### config.mk
export PLATFORM = asap7
export DESIGN_NAME = serial_reg_master
export DESIGN_NICKNAME = d
export VERILOG_FILES = /design/src/rtl/serial_reg_master_pkg.sv /design/src/rtl/serial_rx_timeout.sv /design/src/rtl/serial_reg_master.sv
export SDC_FILE = /design/constraint.sdc
export NUM_CORES = 1
export LEC_CHECK = 0
export ABC_CLOCK_PERIOD_IN_PS = 590
export BUFFER_PORTS_ARGS = -buffer_cell BUFx4_ASAP7_75t_R
export CAP_MARGIN = 25
export CORE_ASPECT_RATIO = 0.6
export CORE_UTILIZATION = 36
export CORNER = TC
export CTS_CLUSTER_SIZE = 16
export DETAILED_ROUTE_END_ITERATION = 16
export SETUP_SLACK_MARGIN = 40.0
export SLEW_MARGIN = 25
export SYNTH_ARGS = -nofsm -noshare
export SYNTH_HDL_FRONTEND = slang
export SYNTH_HIERARCHICAL = 1
export SYNTH_MINIMUM_KEEP_SIZE = 0
export SYNTH_SLANG_ARGS = --single-unit
### constraint.sdc
# times in ps, capacitances in fF
create_clock -name clk -period 590 [get_ports clk]
set_input_delay 88.5 -clock clk [delete_from_list [all_inputs] [get_ports clk]]
set_output_delay 88.5 -clock clk [all_outputs]
set_load 5 [all_outputs]
### src/rtl/serial_reg_master_pkg.sv
// Shared definitions for the byte-serial register protocol initiator:
// FSM state encoding, command-byte layout and the register address map.
package serial_reg_master_pkg;

  typedef enum logic [2:0] {
    IDLE      = 3'd0,
    SEND_CMD  = 3'd1,
    WAIT_CMD  = 3'd2,
    SEND_DATA = 3'd3,
    WAIT_DATA = 3'd4,
    RECV      = 3'd5,
    FINISH    = 3'd6
  } state_t;

  localparam int CMD_VALID_BIT = 7;
  localparam int CMD_WRITE_BIT = 6;

  localparam logic [5:0] REG_GAIN      = 6'd0;
  localparam logic [5:0] REG_SETTINGS  = 6'd1;
  localparam logic [5:0] REG_STATUS    = 6'd2;
  localparam logic [5:0] REG_ADCDATA   = 6'd3;
  localparam logic [5:0] REG_ECHO      = 6'd4;
  localparam logic [5:0] REG_EXTFREQ_0 = 6'd5;
  localparam logic [5:0] REG_EXTFREQ_1 = 6'd6;
  localparam logic [5:0] REG_EXTFREQ_2 = 6'd7;
  localparam logic [5:0] REG_EXTFREQ_3 = 6'd8;
  localparam logic [5:0] REG_PHASE_0   = 6'd9;
  localparam logic [5:0] REG_PHASE_1   = 6'd10;
  localparam logic [5:0] REG_DDRADDR_0 = 6'd16;
  localparam logic [5:0] REG_DDRADDR_1 = 6'd17;
  localparam logic [5:0] REG_DDRADDR_2 = 6'd18;
  localparam logic [5:0] REG_DDRADDR_3 = 6'd19;

  // Build the command byte: marker bit, write flag, 6-bit address.
  function automatic logic [7:0] cmd_byte(input logic write, input logic [5:0] addr);
    logic [7:0] b;
    b = {2'b00, addr};
    b[CMD_VALID_BIT] = 1'b1;
    b[CMD_WRITE_BIT] = write;
    return b;
  endfunction

endpackage

### src/rtl/serial_rx_timeout.sv
// Per-byte response timeout: counts idle cycles while a byte is awaited and
// flags expiry on the last allowed cycle. Cleared whenever a byte arrives.
module serial_rx_timeout #(
  parameter int unsigned LIMIT = 1000000,
  parameter int unsigned W     = 20
) (
  input  logic clk,
  input  logic reset,
  input  logic clear,
  input  logic run,
  output logic expired
);

  localparam logic [W-1:0] LAST = W'(LIMIT - 1);

  logic [W-1:0] count_r;

  // Idle-cycle counter; holds at the last value so it never wraps.
  always_ff @(posedge clk or posedge reset) begin
    if (reset) begin
      count_r <= {W{1'b0}};
    end else if (clear) begin
      count_r <= {W{1'b0}};
    end else if (run && (count_r != LAST)) begin
      count_r <= count_r + W'(1);
    end else begin
      count_r <= count_r;
    end
  end

  assign expired = (count_r == LAST);

endmodule

### src/rtl/serial_reg_master.sv
// Host-side initiator for the byte-serial register protocol. Sends a command
// byte (plus a data byte for writes) through an external UART transmitter and
// collects the response byte stream for reads, with a per-byte timeout.
module serial_reg_master
  import serial_reg_master_pkg::*;
#(
  parameter int unsigned TIMEOUT_CYCLES = 1000000,
  parameter int unsigned TIMEOUT_W      = 20,
  parameter int unsigned LEN_W          = 16
) (
  input  logic             clk,
  input  logic             reset,
  input  logic             cmd_valid,
  input  logic             cmd_write,
  input  logic [5:0]       cmd_addr,
  input  logic [7:0]       cmd_wdata,
  input  logic [LEN_W-1:0] cmd_rd_len,
  output logic             busy,
  output logic             done,
  output logic             timeout,
  output logic [7:0]       rd_data,
  output logic             rd_valid,
  output logic [LEN_W-1:0] rd_count,
  output logic             tx_start,
  output logic [7:0]       tx_data,
  input  logic             tx_busy,
  input  logic             rx_ready,
  input  logic [7:0]       rx_data
);

  state_t           state_r, state_s;
  logic             write_r;
  logic [5:0]       addr_r;
  logic [7:0]       wdata_r;
  logic [LEN_W-1:0] len_r;
  logic             first_r, first_s;
  logic             capture_s;
  logic             busy_r, busy_s;
  logic             done_r, done_s;
  logic             timeout_r, timeout_s;
  logic [7:0]       rd_data_r, rd_data_s;
  logic             rd_valid_r, rd_valid_s;
  logic [LEN_W-1:0] rd_count_r, rd_count_s, count_inc_s;
  logic             tx_start_r, tx_start_s;
  logic [7:0]       tx_data_r, tx_data_s;
  logic             tout_clear_s, tout_run_s, tout_expired_s;

  serial_rx_timeout #(
    .LIMIT (TIMEOUT_CYCLES),
    .W     (TIMEOUT_W)
  ) u_rx_timeout (
    .clk     (clk),
    .reset   (reset),
    .clear   (tout_clear_s),
    .run     (tout_run_s),
    .expired (tout_expired_s)
  );

  // Next-state and next-output logic; every output is registered below.
  always_comb begin
    state_s      = state_r;
    first_s      = 1'b0;
    capture_s    = 1'b0;
    timeout_s    = timeout_r;
    rd_data_s    = rd_data_r;
    rd_valid_s   = 1'b0;
    rd_count_s   = rd_count_r;
    tx_start_s   = 1'b0;
    tx_data_s    = tx_data_r;
    tout_clear_s = 1'b0;
    tout_run_s   = 1'b0;
    count_inc_s  = rd_count_r + LEN_W'(1);
    case (state_r)
      IDLE: begin
        // Stray response bytes are dropped here.
        if (cmd_valid) begin
          state_s   = SEND_CMD;
          capture_s = 1'b1;
          timeout_s = 1'b0;
        end else begin
          state_s = IDLE;
        end
      end
      SEND_CMD: begin
        if (!tx_busy) begin
          tx_start_s = 1'b1;
          tx_data_s  = cmd_byte(write_r, addr_r);
          first_s    = 1'b1;
          state_s    = WAIT_CMD;
        end else begin
          state_s = SEND_CMD;
        end
      end
      WAIT_CMD: begin
        // First cycle after tx_start: transmitter has not raised busy yet.
        if (first_r) begin
          state_s = WAIT_CMD;
        end else if (!tx_busy) begin
          if (write_r) begin
            state_s = SEND_DATA;
          end else begin
            rd_count_s   = {LEN_W{1'b0}};
            tout_clear_s = 1'b1;
            state_s      = RECV;
          end
        end else begin
          state_s = WAIT_CMD;
        end
      end
      SEND_DATA: begin
        if (!tx_busy) begin
          tx_start_s = 1'b1;
          tx_data_s  = wdata_r;
          first_s    = 1'b1;
          state_s    = WAIT_DATA;
        end else begin
          state_s = SEND_DATA;
        end
      end
      WAIT_DATA: begin
        if (first_r) begin
          state_s = WAIT_DATA;
        end else if (!tx_busy) begin
          state_s = FINISH;
        end else begin
          state_s = WAIT_DATA;
        end
      end
      RECV: begin
        // A byte arriving on the expiry cycle takes priority over the timeout.
        if (rx_ready) begin
          rd_data_s    = rx_data;
          rd_valid_s   = 1'b1;
          rd_count_s   = count_inc_s;
          tout_clear_s = 1'b1;
          if (count_inc_s >= len_r) begin
            state_s = FINISH;
          end else begin
            state_s = RECV;
          end
        end else if (tout_expired_s) begin
          timeout_s = 1'b1;
          state_s   = FINISH;
        end else begin
          tout_run_s = 1'b1;
          state_s    = RECV;
        end
      end
      FINISH: begin
        state_s = IDLE;
      end
      default: begin
        state_s = IDLE;
      end
    endcase
    busy_s = (state_s != IDLE);
    done_s = (state_s == FINISH);
  end

  // State, request latch and registered outputs.
  always_ff @(posedge clk or posedge reset) begin
    if (reset) begin
      state_r    <= IDLE;
      first_r    <= 1'b0;
      write_r    <= 1'b0;
      addr_r     <= 6'd0;
      wdata_r    <= 8'd0;
      len_r      <= LEN_W'(1);
      busy_r     <= 1'b0;
      done_r     <= 1'b0;
      timeout_r  <= 1'b0;
      rd_data_r  <= 8'd0;
      rd_valid_r <= 1'b0;
      rd_count_r <= {LEN_W{1'b0}};
      tx_start_r <= 1'b0;
      tx_data_r  <= 8'd0;
    end else begin
      state_r    <= state_s;
      first_r    <= first_s;
      busy_r     <= busy_s;
      done_r     <= done_s;
      timeout_r  <= timeout_s;
      rd_data_r  <= rd_data_s;
      rd_valid_r <= rd_valid_s;
      rd_count_r <= rd_count_s;
      tx_start_r <= tx_start_s;
      tx_data_r  <= tx_data_s;
      if (capture_s) begin
        write_r <= cmd_write;
        addr_r  <= cmd_addr;
        wdata_r <= cmd_wdata;
        len_r   <= (cmd_rd_len == {LEN_W{1'b0}}) ? LEN_W'(1) : cmd_rd_len;
      end else begin
        write_r <= write_r;
        addr_r  <= addr_r;
        wdata_r <= wdata_r;
        len_r   <= len_r;
      end
    end
  end

  assign busy     = busy_r;
  assign done     = done_r;
  assign timeout  = timeout_r;
  assign rd_data  = rd_data_r;
  assign rd_valid = rd_valid_r;
  assign rd_count = rd_count_r;
  assign tx_start = tx_start_r;
  assign tx_data  = tx_data_r;

endmodule

==> flow_summary.toml, run 1 <==
[layout]
layout_common_cells = "DFFASRHQNx1, TIEHIx1, BUFx4"
fin_nets = 731
antenna-diode-count = 0
final_cell_count_no_fill = 772
syn_to_final_growth_pct = 18.9
final_area_um2 = 89.7
layout-drive-gt1-share_pct = 30.9

[drt]
via_count = 5612
m2_length_um = 764
routed_wl_mm = 1.69
drt_iter0_drc = 120
dr_wl_m4_um = 177
wl_per_cell_um = 2.19
first_pass_iters = 4
route.detailed.vias_per_inst = 7.27
drc_errors = 0
wl_m3_um = 703
antenna_left = 0

[job]
maxCapViolCount = 0

[clock_network]
cts_inserted_buffers = 9
cts_hold_buf = 0
h-tree-depth = 3
clk_latency_ps = 66
cts_tree = "done"
clockBufferDepth = 2
cts_sinks = 91
path_clk_slew_ps = 28
cts_root_buf = "BUFx4"

[synthesis]
synth_cell_types = 37
ys.warnings.count = 33
ys_ff_latch = 91
postSynthCellCount = 530
ys_seq_area_share_pct = 45.7
avgSynthCellArea_um2 = 0.142
syn_area_um2 = 75.4

[global_route]
grt.total_usage_pct = 7.44
grt_first_pass_wirelength_mm = 2.62
grt_pass1_vias = 4921
grt_max_degree = 64
gr-total-overflow = 0

[timing]
max_freq_ghz = 1.95
period_needed_ps = 514
maxSlewViolCount = 0
fin_tns_setup_ps = 0
hold_viol_final = 0
worst_pin_slew_ps = 232
grt_setup_unrepaired = "no"
whs_ps = 48.2
fin_worst_skew_ps = 5.57
finalCritPeriodShare_pct = 87.1
setup_viol = 0
slew-limit-headroom_pct = 27.6

[worst_setup_path]
worstPathRequired_ps = 649
startpoint_type = "flip-flop"
crit_type = "flip-flop to flip-flop"
end_kind = "flip-flop"
worstPathMaxFanout = 18
arrival_ps = 572
r2r_slack_ps = 76

[pwr]
p_per_area_mw_per_mm2 = 9520
ir_worst_vdd_mv = 2.56
p_leak_nw = 63.9
p_total_mw = 0.854

[floorplan]
pin_count = 81
core_area_um2 = 206
die_w_um = 20.7
die_y_um = 13.2
die_area_um2 = 273
rows = 41
start_util_pct = 36.6

[placement]
port_buffers = 80
routabilityCongestion = 0.591
placed_cells = 758
dp_hpwl_mm = 1.28
detailed_place.area_um2 = 88.1

[outcome]
status = "finished, final reports clean"

[min_path]
hold_class = "input pin to flip-flop"
routing by layer:
| metal | GRT usage [%] | share of wire [%] |
|---|---|---|
| M5 | 1.81 | 2.5 |
| M6 | 0 | 0 |
| M2 | 20.4 | 45 |
| M4 | 2.67 | 10 |
| M3 | 12.1 | 42 |
| M7 | 0 | 0 |
sequential cells by signal, indices dropped and copies added, names as in the netlist:
register              cells
addr_r                    6
busy                      1
done                      1
len_r                    16
rd_count                 16
rd_data                   8
rd_valid                  1
state_r                   3
timeout                   1
tx_data                   8
tx_start                  1
u_rx_timeout/count_r     20
wdata_r                   8
write_r                   1
metrics by stage:
step / setup slack (ps) / utilization [%]
after floorplan: 176 / -
after global placement: 70.7 / 42.7
after detailed placement: 57.1 / 42.7
after CTS: 52.0 / 43.5
after global routing: 47.5 / 43.5
final: 76.4 / 43.5
path summary, 6_finish.rpt:
check,depth (start not counted),startpoint,to
min reg2reg,1,tx_data[7]$_DFFE_PP0P_,tx_data[7]$_DFFE_PP0P_
max,8,state_r[1]$_DFF_PP0_,u_rx_timeout/count_r[16]$_DFFE_PP0P_
min in group asynchronous,2,reset,tx_start$_DFF_PP0_
min,2,cmd_wdata[6],wdata_r[6]$_DFFE_PP0P_
max in group asynchronous,3,reset,rd_count[6]$_DFFE_PP0P_
max reg2reg,8,state_r[1]$_DFF_PP0_,u_rx_timeout/count_r[16]$_DFFE_PP0P_
power breakdown:
part | internal [mW] | switching [mW] | leakage [nW] | total, mW
logic | 0.209 | 0.191 | 46.3 | 0.399
registers | 0.269 | 0.0827 | 15.6 | 0.352
clock network | 0.0446 | 0.0582 | 1.88 | 0.103
total | 0.522 | 0.331 | 63.9 | 0.854
layout make-up:
cell class              count  area, um^2
clock buffers              13        1.44
clock inverters             1       0.102
fillers                  1013         117
inverters                  70        3.09
multi-input cells         339        35.5
flip-flops and latches     91        34.5
well taps                  82        2.39
tie cells                  91        3.98
repair buffers             85        8.60
logic make-up (layout without fill, tap and decap cells):
kind of cell | count (synthesis) | in the layout | synth area share [%]
DFF | 91 | 91 | 45.7
and+or+nand+nor | 172 | 172 | 21.8
other | 2 | 91 | 0.116
xor gates and xnor gates | 19 | 19 | 4.04
buffers and inverters | 98 | 169 | 7.02
AOI/OAI and AO/OA | 148 | 148 | 21.3
Yosys cell counts, drive strengths merged:
library cell / number / share of area [%]
AOI21: 2 / 0.31
NAND3: 2 / 0.43
NOR3: 5 / 1.1
AO22: 1 / 0.17
XOR2: 7 / 1.5
AND5: 1 / 0.39
OA21: 55 / 7.4
OR2: 10 / 1.2
OA211: 7 / 1.1
NOR2: 16 / 1.9
AO32: 13 / 2.0
OAI22: 2 / 0.39
AND2: 11 / 1.3
OR3: 21 / 2.4
AO21: 41 / 4.8
DFFASRHQN: 91 / 46
OR5: 10 / 1.5
OA31: 2 / 0.58
OA22: 2 / 0.39
NAND2: 45 / 5.2
BUF: 28 / 3.0
OAI21: 16 / 2.5
TIEHI: 2 / 0.12
AO211: 1 / 0.31
OA221: 1 / 0.31
AOI211: 2 / 0.46
AO221: 3 / 0.60
INV: 70 / 4.1
AND3: 30 / 3.5
XNOR2: 12 / 2.6
AND4: 5 / 0.68
OR4: 16 / 2.2
what timing repair did:
item | 4_1_cts | 5_1_grt
setup buffers | 0 | 0
gates resized for setup | 0 | 1
endpoints found under the setup margin | 0 | 3
worst max-delay path, cell delays in order, from the launching register on:
cell and delay, ps:
DFFASRHQNx1 106, AND3x1 42, BUFx3 35, NAND2x1 17
INVx1 52, NOR2x1 71, INVx1 71, INVx2 49
OA211x2 56
Note: power is estimated with default switching activity, not from simulation.
==> run 2, diff against run 1 <==
--- a/config.mk
+++ b/config.mk
@@ -5,7 +5,7 @@
 export SDC_FILE = /design/constraint.sdc
 export NUM_CORES = 1
 export LEC_CHECK = 0
-export ABC_CLOCK_PERIOD_IN_PS = 590
+export ABC_CLOCK_PERIOD_IN_PS = 450
 export BUFFER_PORTS_ARGS = -buffer_cell BUFx4_ASAP7_75t_R
 export CAP_MARGIN = 25
 export CORE_ASPECT_RATIO = 0.6
@@ -13,6 +13,7 @@
 export CORNER = TC
 export CTS_CLUSTER_SIZE = 16
 export DETAILED_ROUTE_END_ITERATION = 16
+export GPL_TIMING_DRIVEN = 0
 export SETUP_SLACK_MARGIN = 40.0
 export SLEW_MARGIN = 25
 export SYNTH_ARGS = -nofsm -noshare
@@ -20,3 +21,4 @@
 export SYNTH_HIERARCHICAL = 1
 export SYNTH_MINIMUM_KEEP_SIZE = 0
 export SYNTH_SLANG_ARGS = --single-unit
+export TNS_END_PERCENT = 50
==> constraint.sdc (replaced) <==
# times in ps, capacitances in fF
create_clock -name clk -period 450 [get_ports clk]
set_input_delay 67.5 -clock clk [delete_from_list [all_inputs] [get_ports clk]]
set_output_delay 67.5 -clock clk [all_outputs]
set_load 5 [all_outputs]
==> run 2 against run 1 <==
  * Global-route usage grew 0.40 points
  * Final cell count grew 6.1%
  * Combinational power is 51% higher
  * Sequential share of layout area is 2.0 points lower
  * Critical path type unchanged
==> flow_summary.toml, run 2 (same netlist as run 1, synthesis figures left out) <==
[drt]
antenna_left = 0
drc_errors = 0
drt_iter0_drc = 128
dr_wl_m4_um = 188
wl_per_cell_um = 2.15
first_pass_iters = 4
routed_wl_mm = 1.76
m2_length_um = 794
wl_m3_um = 732
via_count = 5907
route.detailed.vias_per_inst = 7.21

[global_route]
grt_pass1_vias = 5182
grt.total_usage_pct = 7.84
grt_max_degree = 33
gr-total-overflow = 0
grt_first_pass_wirelength_mm = 2.74

[placement]
port_buffers = 80
dp_hpwl_mm = 1.35
detailed_place.area_um2 = 90.5
dp_slack_ps = -44.8
routabilityCongestion = 0.582

[worst_setup_path]
startpoint_type = "flip-flop"
crit_type = "flip-flop to flip-flop"
critPathBufInv = 2
worstReg2RegStart = "rd_count[5]$_DFFE_PP0P_"
path_common_cell = "BUFx6f"
arrival_ps = 475
crit_start = "rd_count[5]$_DFFE_PP0P_"
path_cells = "BUFx6f > OR4x1 > BUFx6f > OR4x2 > OR5x1 > NAND3x1 > OA21x2 > AND5x2 > OA31x2 > AO221x2"
worstPathMaxFanout = 8
crit_family = "simple AND/OR/NAND/NOR gates"
worstPathRequired_ps = 500
crit_path_max_incr_delay_ps = 64
critical-path-slowest-cell = "DFFASRHQNx1"
end_kind = "flip-flop"

[layout]
final_area_um2 = 94.5
fin_nets = 776
antenna-diode-count = 0
syn_to_final_growth_pct = 25.3
layout_common_cells = "DFFASRHQNx1, TIEHIx1, BUFx4"
largest_reg_flops = 20
regMostFlops = "u_rx_timeout/count_r"
layout-drive-gt1-share_pct = 36.1

[timing]
hold_viol_final = 0
worst_slack_ps = 25.1
grt_setup_unrepaired = "yes"
fin_tns_setup_ps = 0
period_needed_ps = 425
worst_pin_slew_ps = 178
finalCritPeriodShare_pct = 94.4
slew-limit-headroom_pct = 44.4
max_freq_ghz = 2.35
maxSlewViolCount = 0
setup_viol = 0
fin_worst_skew_ps = 5.66

[floorplan]
die_w_um = 20.7
die_y_um = 13.2
core_area_um2 = 206
start_util_pct = 36.6
pin_count = 81
die_area_um2 = 273
rows = 41

[outcome]
status = "finished, final reports clean"

[clock_network]
cts_root_buf = "BUFx4"
cts_hold_buf = 0
h-tree-depth = 3
cts_sinks = 91
clockBufferDepth = 2
path_clk_slew_ps = 30
cts_inserted_buffers = 9
cts_tree = "done"
clk_latency_ps = 68

[pwr]
p_leak_nw = 72.3
ir_worst_vdd_mv = 2.99
p_per_area_mw_per_mm2 = 12500

[min_path]
hold_class = "input pin to asynchronous set/reset pin"

[job]
maxCapViolCount = 0
[run 2: layout make-up]
type	count	area [um^2]
sequential	91	34.5
timing repair buffer	102	10.6
clock inverter	5	0.423
buffer	28	2.42
inverter	70	3.15
multi-input combinational	339	35.8
fill	1075	112
tie	91	3.98
tap	82	2.39
clock buffer	11	1.30
[run 2: what timing repair did]
action / in CTS / in global routing
setup buffers: 6 / 14
hold endpoints to repair: 0 / 0
pin swaps: 2 / 15
resized for setup: 7 / 8
setup endpoints to repair: 25 / 12
[run 2: per-stage QoR]
step / hold slack, ps / util (%) / std cells / power [mW]
after global placement: 58.4 / 43.6 / 781 / 1.01
after global routing: 3.33 / 45.8 / 819 / 1.22
after floorplan: 56.1 / - / 619 / 0.888
final: 6.98 / 45.8 / 819 / 1.18
after detailed placement: 59.4 / 43.9 / 783 / 1.01
after CTS: 5.66 / 45.1 / 805 / 1.16
[run 2: where the power goes]
group	total (mW)	internal (mW)	switching, mW
logic	0.603	0.307	0.296
clock network	0.144	0.0584	0.0857
registers	0.431	0.352	0.0787
[run 2: routing by layer]
metal	vias up	share of wire (%)	global-route usage, %
M7	-	0	0
M6	0	0.057	0
M5	2	2.4	1.78
M4	56	11	2.59
M3	403	42	13.0
M2	3308	45	21.5
M1	2138	-	-
[run 2: worst paths after layout]
check / to / slack (ps) / cells after the start
hold / removal: rd_data[3]$_DFFE_PP0P_ / 7 / 2
min in group clk: rd_data[3]$_DFFE_PP0P_ / 25 / 2
setup reg to reg: state_r[1]$_DFF_PP0_ / 25 / 10
setup / recovery: state_r[1]$_DFF_PP0_ / 25 / 10
hold reg to reg: tx_data[7]$_DFFE_PP0P_ / 59 / 1
max in group asynchronous: len_r[0]$_DFFE_PP1P_ / 361 / 3
[run 2: worst reg2reg max path, stage delays in order, from the launching register on]
cell,delay (ps)
DFFASRHQNx1,64
BUFx6f,22
OR4x1,40
BUFx6f,24
OR4x2,53
OR5x1,54
NAND3x1,23
OA21x2,29
AND5x2,35
OA31x2,32
AO221x2,32
==> run 3, diff against run 2 <==
--- a/config.mk
+++ b/config.mk
@@ -9,11 +9,12 @@
 export BUFFER_PORTS_ARGS = -buffer_cell BUFx4_ASAP7_75t_R
 export CAP_MARGIN = 25
 export CORE_ASPECT_RATIO = 0.6
-export CORE_UTILIZATION = 36
+export CORE_UTILIZATION = 53
 export CORNER = TC
 export CTS_CLUSTER_SIZE = 16
 export DETAILED_ROUTE_END_ITERATION = 16
 export GPL_TIMING_DRIVEN = 0
+export PLACE_DENSITY = 0.79
 export SETUP_SLACK_MARGIN = 40.0
 export SLEW_MARGIN = 25
 export SYNTH_ARGS = -nofsm -noshare
==> run 3 against run 2 <==
  * Final cell count decreased by 1.8%
  * First-iteration DRC count is 35% higher
  * Worst hold slack better by 3.2 ps
  * Global-route usage grew 2.6 points
  * Critical path depth did not move
  * Sequential cell count stayed put
  * Critical path type unchanged
  * Critical endpoint unchanged
  * Largest cell class unchanged
==> flow_summary.toml, run 3 (same netlist as run 1, synthesis figures left out) <==
[timing]
setup_viol = 0
slew-limit-headroom_pct = 44.5
fin_worst_skew_ps = 4.68
period_needed_ps = 423
max_freq_ghz = 2.37
maxSlewViolCount = 0
grt_setup_unrepaired = "yes"
finalCritPeriodShare_pct = 93.9
worst_pin_slew_ps = 178
hold_viol_final = 0
fin_tns_setup_ps = 0
worst_slack_ps = 27.4

[drt]
dr_wl_m4_um = 266
drt_iter0_drc = 173
first_pass_iters = 4
drc_errors = 0
m2_length_um = 614
route.detailed.vias_per_inst = 7.43
wl_per_cell_um = 2.08
antenna_left = 0
via_count = 5976
wl_m3_um = 750
routed_wl_mm = 1.67

[worst_setup_path]
arrival_ps = 472
path_cells = "BUFx6f > OR4x1 > BUFx6f > OR4x2 > OR5x1 > NAND3x1 > OA21x2 > AND5x2 > OA31x2 > AO221x2"
critPathBufInv = 2
worstPathMaxFanout = 5
critical-path-slowest-cell = "DFFASRHQNx1"
startpoint_type = "flip-flop"
path_common_cell = "BUFx6f"
crit_start = "rd_count[5]$_DFFE_PP0P_"
worstPathRequired_ps = 500
worstReg2RegStart = "rd_count[5]$_DFFE_PP0P_"
crit_type = "flip-flop to flip-flop"
crit_path_max_incr_delay_ps = 64
crit_family = "simple AND/OR/NAND/NOR gates"
end_kind = "flip-flop"

[job]
maxCapViolCount = 0

[global_route]
grt.total_usage_pct = 10.5
grt_max_degree = 34
grt_pass1_vias = 5310
grt_first_pass_wirelength_mm = 2.63
gr-total-overflow = 0

[layout]
final_util_pct = 68.8
fin_nets = 778
regMostFlops = "u_rx_timeout/count_r"
final_area_um2 = 94.0
largest_reg_flops = 20
layout-drive-gt1-share_pct = 35.9
layout_common_cells = "DFFASRHQNx1, TIEHIx1, BUFx4"
syn_to_final_growth_pct = 24.7
final_cell_count_no_fill = 804
antenna-diode-count = 0

[clock_network]
path_clk_slew_ps = 28
cts_root_buf = "BUFx4"
h-tree-depth = 3
clockBufferDepth = 2
cts_inserted_buffers = 9
cts_tree = "done"
cts_sinks = 91
clk_latency_ps = 66

[floorplan]
rows = 33
start_util_pct = 55.2
die_y_um = 11.2
pin_count = 81
die_w_um = 17.4
core_area_um2 = 137
die_area_um2 = 196

[placement]
routabilityCongestion = 0.574
placed_cells = 767
dp_hpwl_mm = 1.25
dp_slack_ps = -41.7
detailed_place.area_um2 = 90.1
port_buffers = 80

[min_path]
hold_class = "input pin to asynchronous set/reset pin"

[outcome]
status = "finished, final reports clean"

[pwr]
ir_worst_vdd_mv = 4.37
p_leak_nw = 72.2
p_per_area_mw_per_mm2 = 12500
-- run 3: cell count changes in the layout (fill, tap and decap cells not counted), sizes merged --
cell	delta
INV	-2
BUF	+3
-- run 3: worst paths after layout --
kind	depth (start not counted)	slack (ps)	to
worst min register to register	1	58	tx_data[7]$_DFFE_PP0P_
max in group asynchronous	4	311	len_r[0]$_DFFE_PP1P_
worst min-delay path	2	10	rd_data[2]$_DFFE_PP0P_
worst max-delay path	10	27	state_r[1]$_DFF_PP0_
min in group clk	2	27	wdata_r[6]$_DFFE_PP0P_
worst max register to register	10	27	state_r[1]$_DFF_PP0_
-- run 3: final cells by class --
type                       instances  area (um^2)
multi-input combinational        339         35.8
sequential                        91         34.5
clock buffer                      12         1.37
buffer                            28         2.30
fill                             729         42.6
tap                               66         1.92
tie                               91         3.98
inverter                          70         3.13
clock inverter                     3        0.262
timing repair buffer             104         10.7
-- run 3: layer usage --
metal	global-route usage, %	part of all wire [%]	vias to the layer above
M7	0	0	-
M6	0	0	0
M5	2.22	2.5	0
M4	3.84	16	54
M1	-	-	2140
M2	26.7	37	3228
M3	18.9	45	554
-- run 3: what timing repair did --
action / in CTS / in global routing
setup buffers: 7 / 15
pin swaps: 2 / 10
setup endpoints to repair: 22 / 8
hold buffers: 0 / 0
resized for setup: 7 / 3
-- run 3: per-stage QoR --
step / power [mW] / hold WS, ps
2_1_floorplan: 0.888 / 56.1
3_3_place_gp: 0.998 / 58.6
3_5_place_dp: 1.01 / 58.6
4_1_cts: 1.16 / 10.0
5_1_grt: 1.21 / 7.92
6_report: 1.18 / 10.2
-- run 3: worst register-to-register path: stages (launching register included) --
cell,delay (ps)
DFFASRHQNx1,64
BUFx6f,24
OR4x1,40
BUFx6f,22
OR4x2,51
OR5x1,53
NAND3x1,24
OA21x2,30
AND5x2,34
OA31x2,32
AO221x2,32
-- run 3: power breakdown --
group,internal [mW],switching [mW],total [mW]
logic,0.309,0.296,0.605
clock network,0.0584,0.0815,0.140
registers,0.353,0.0795,0.432
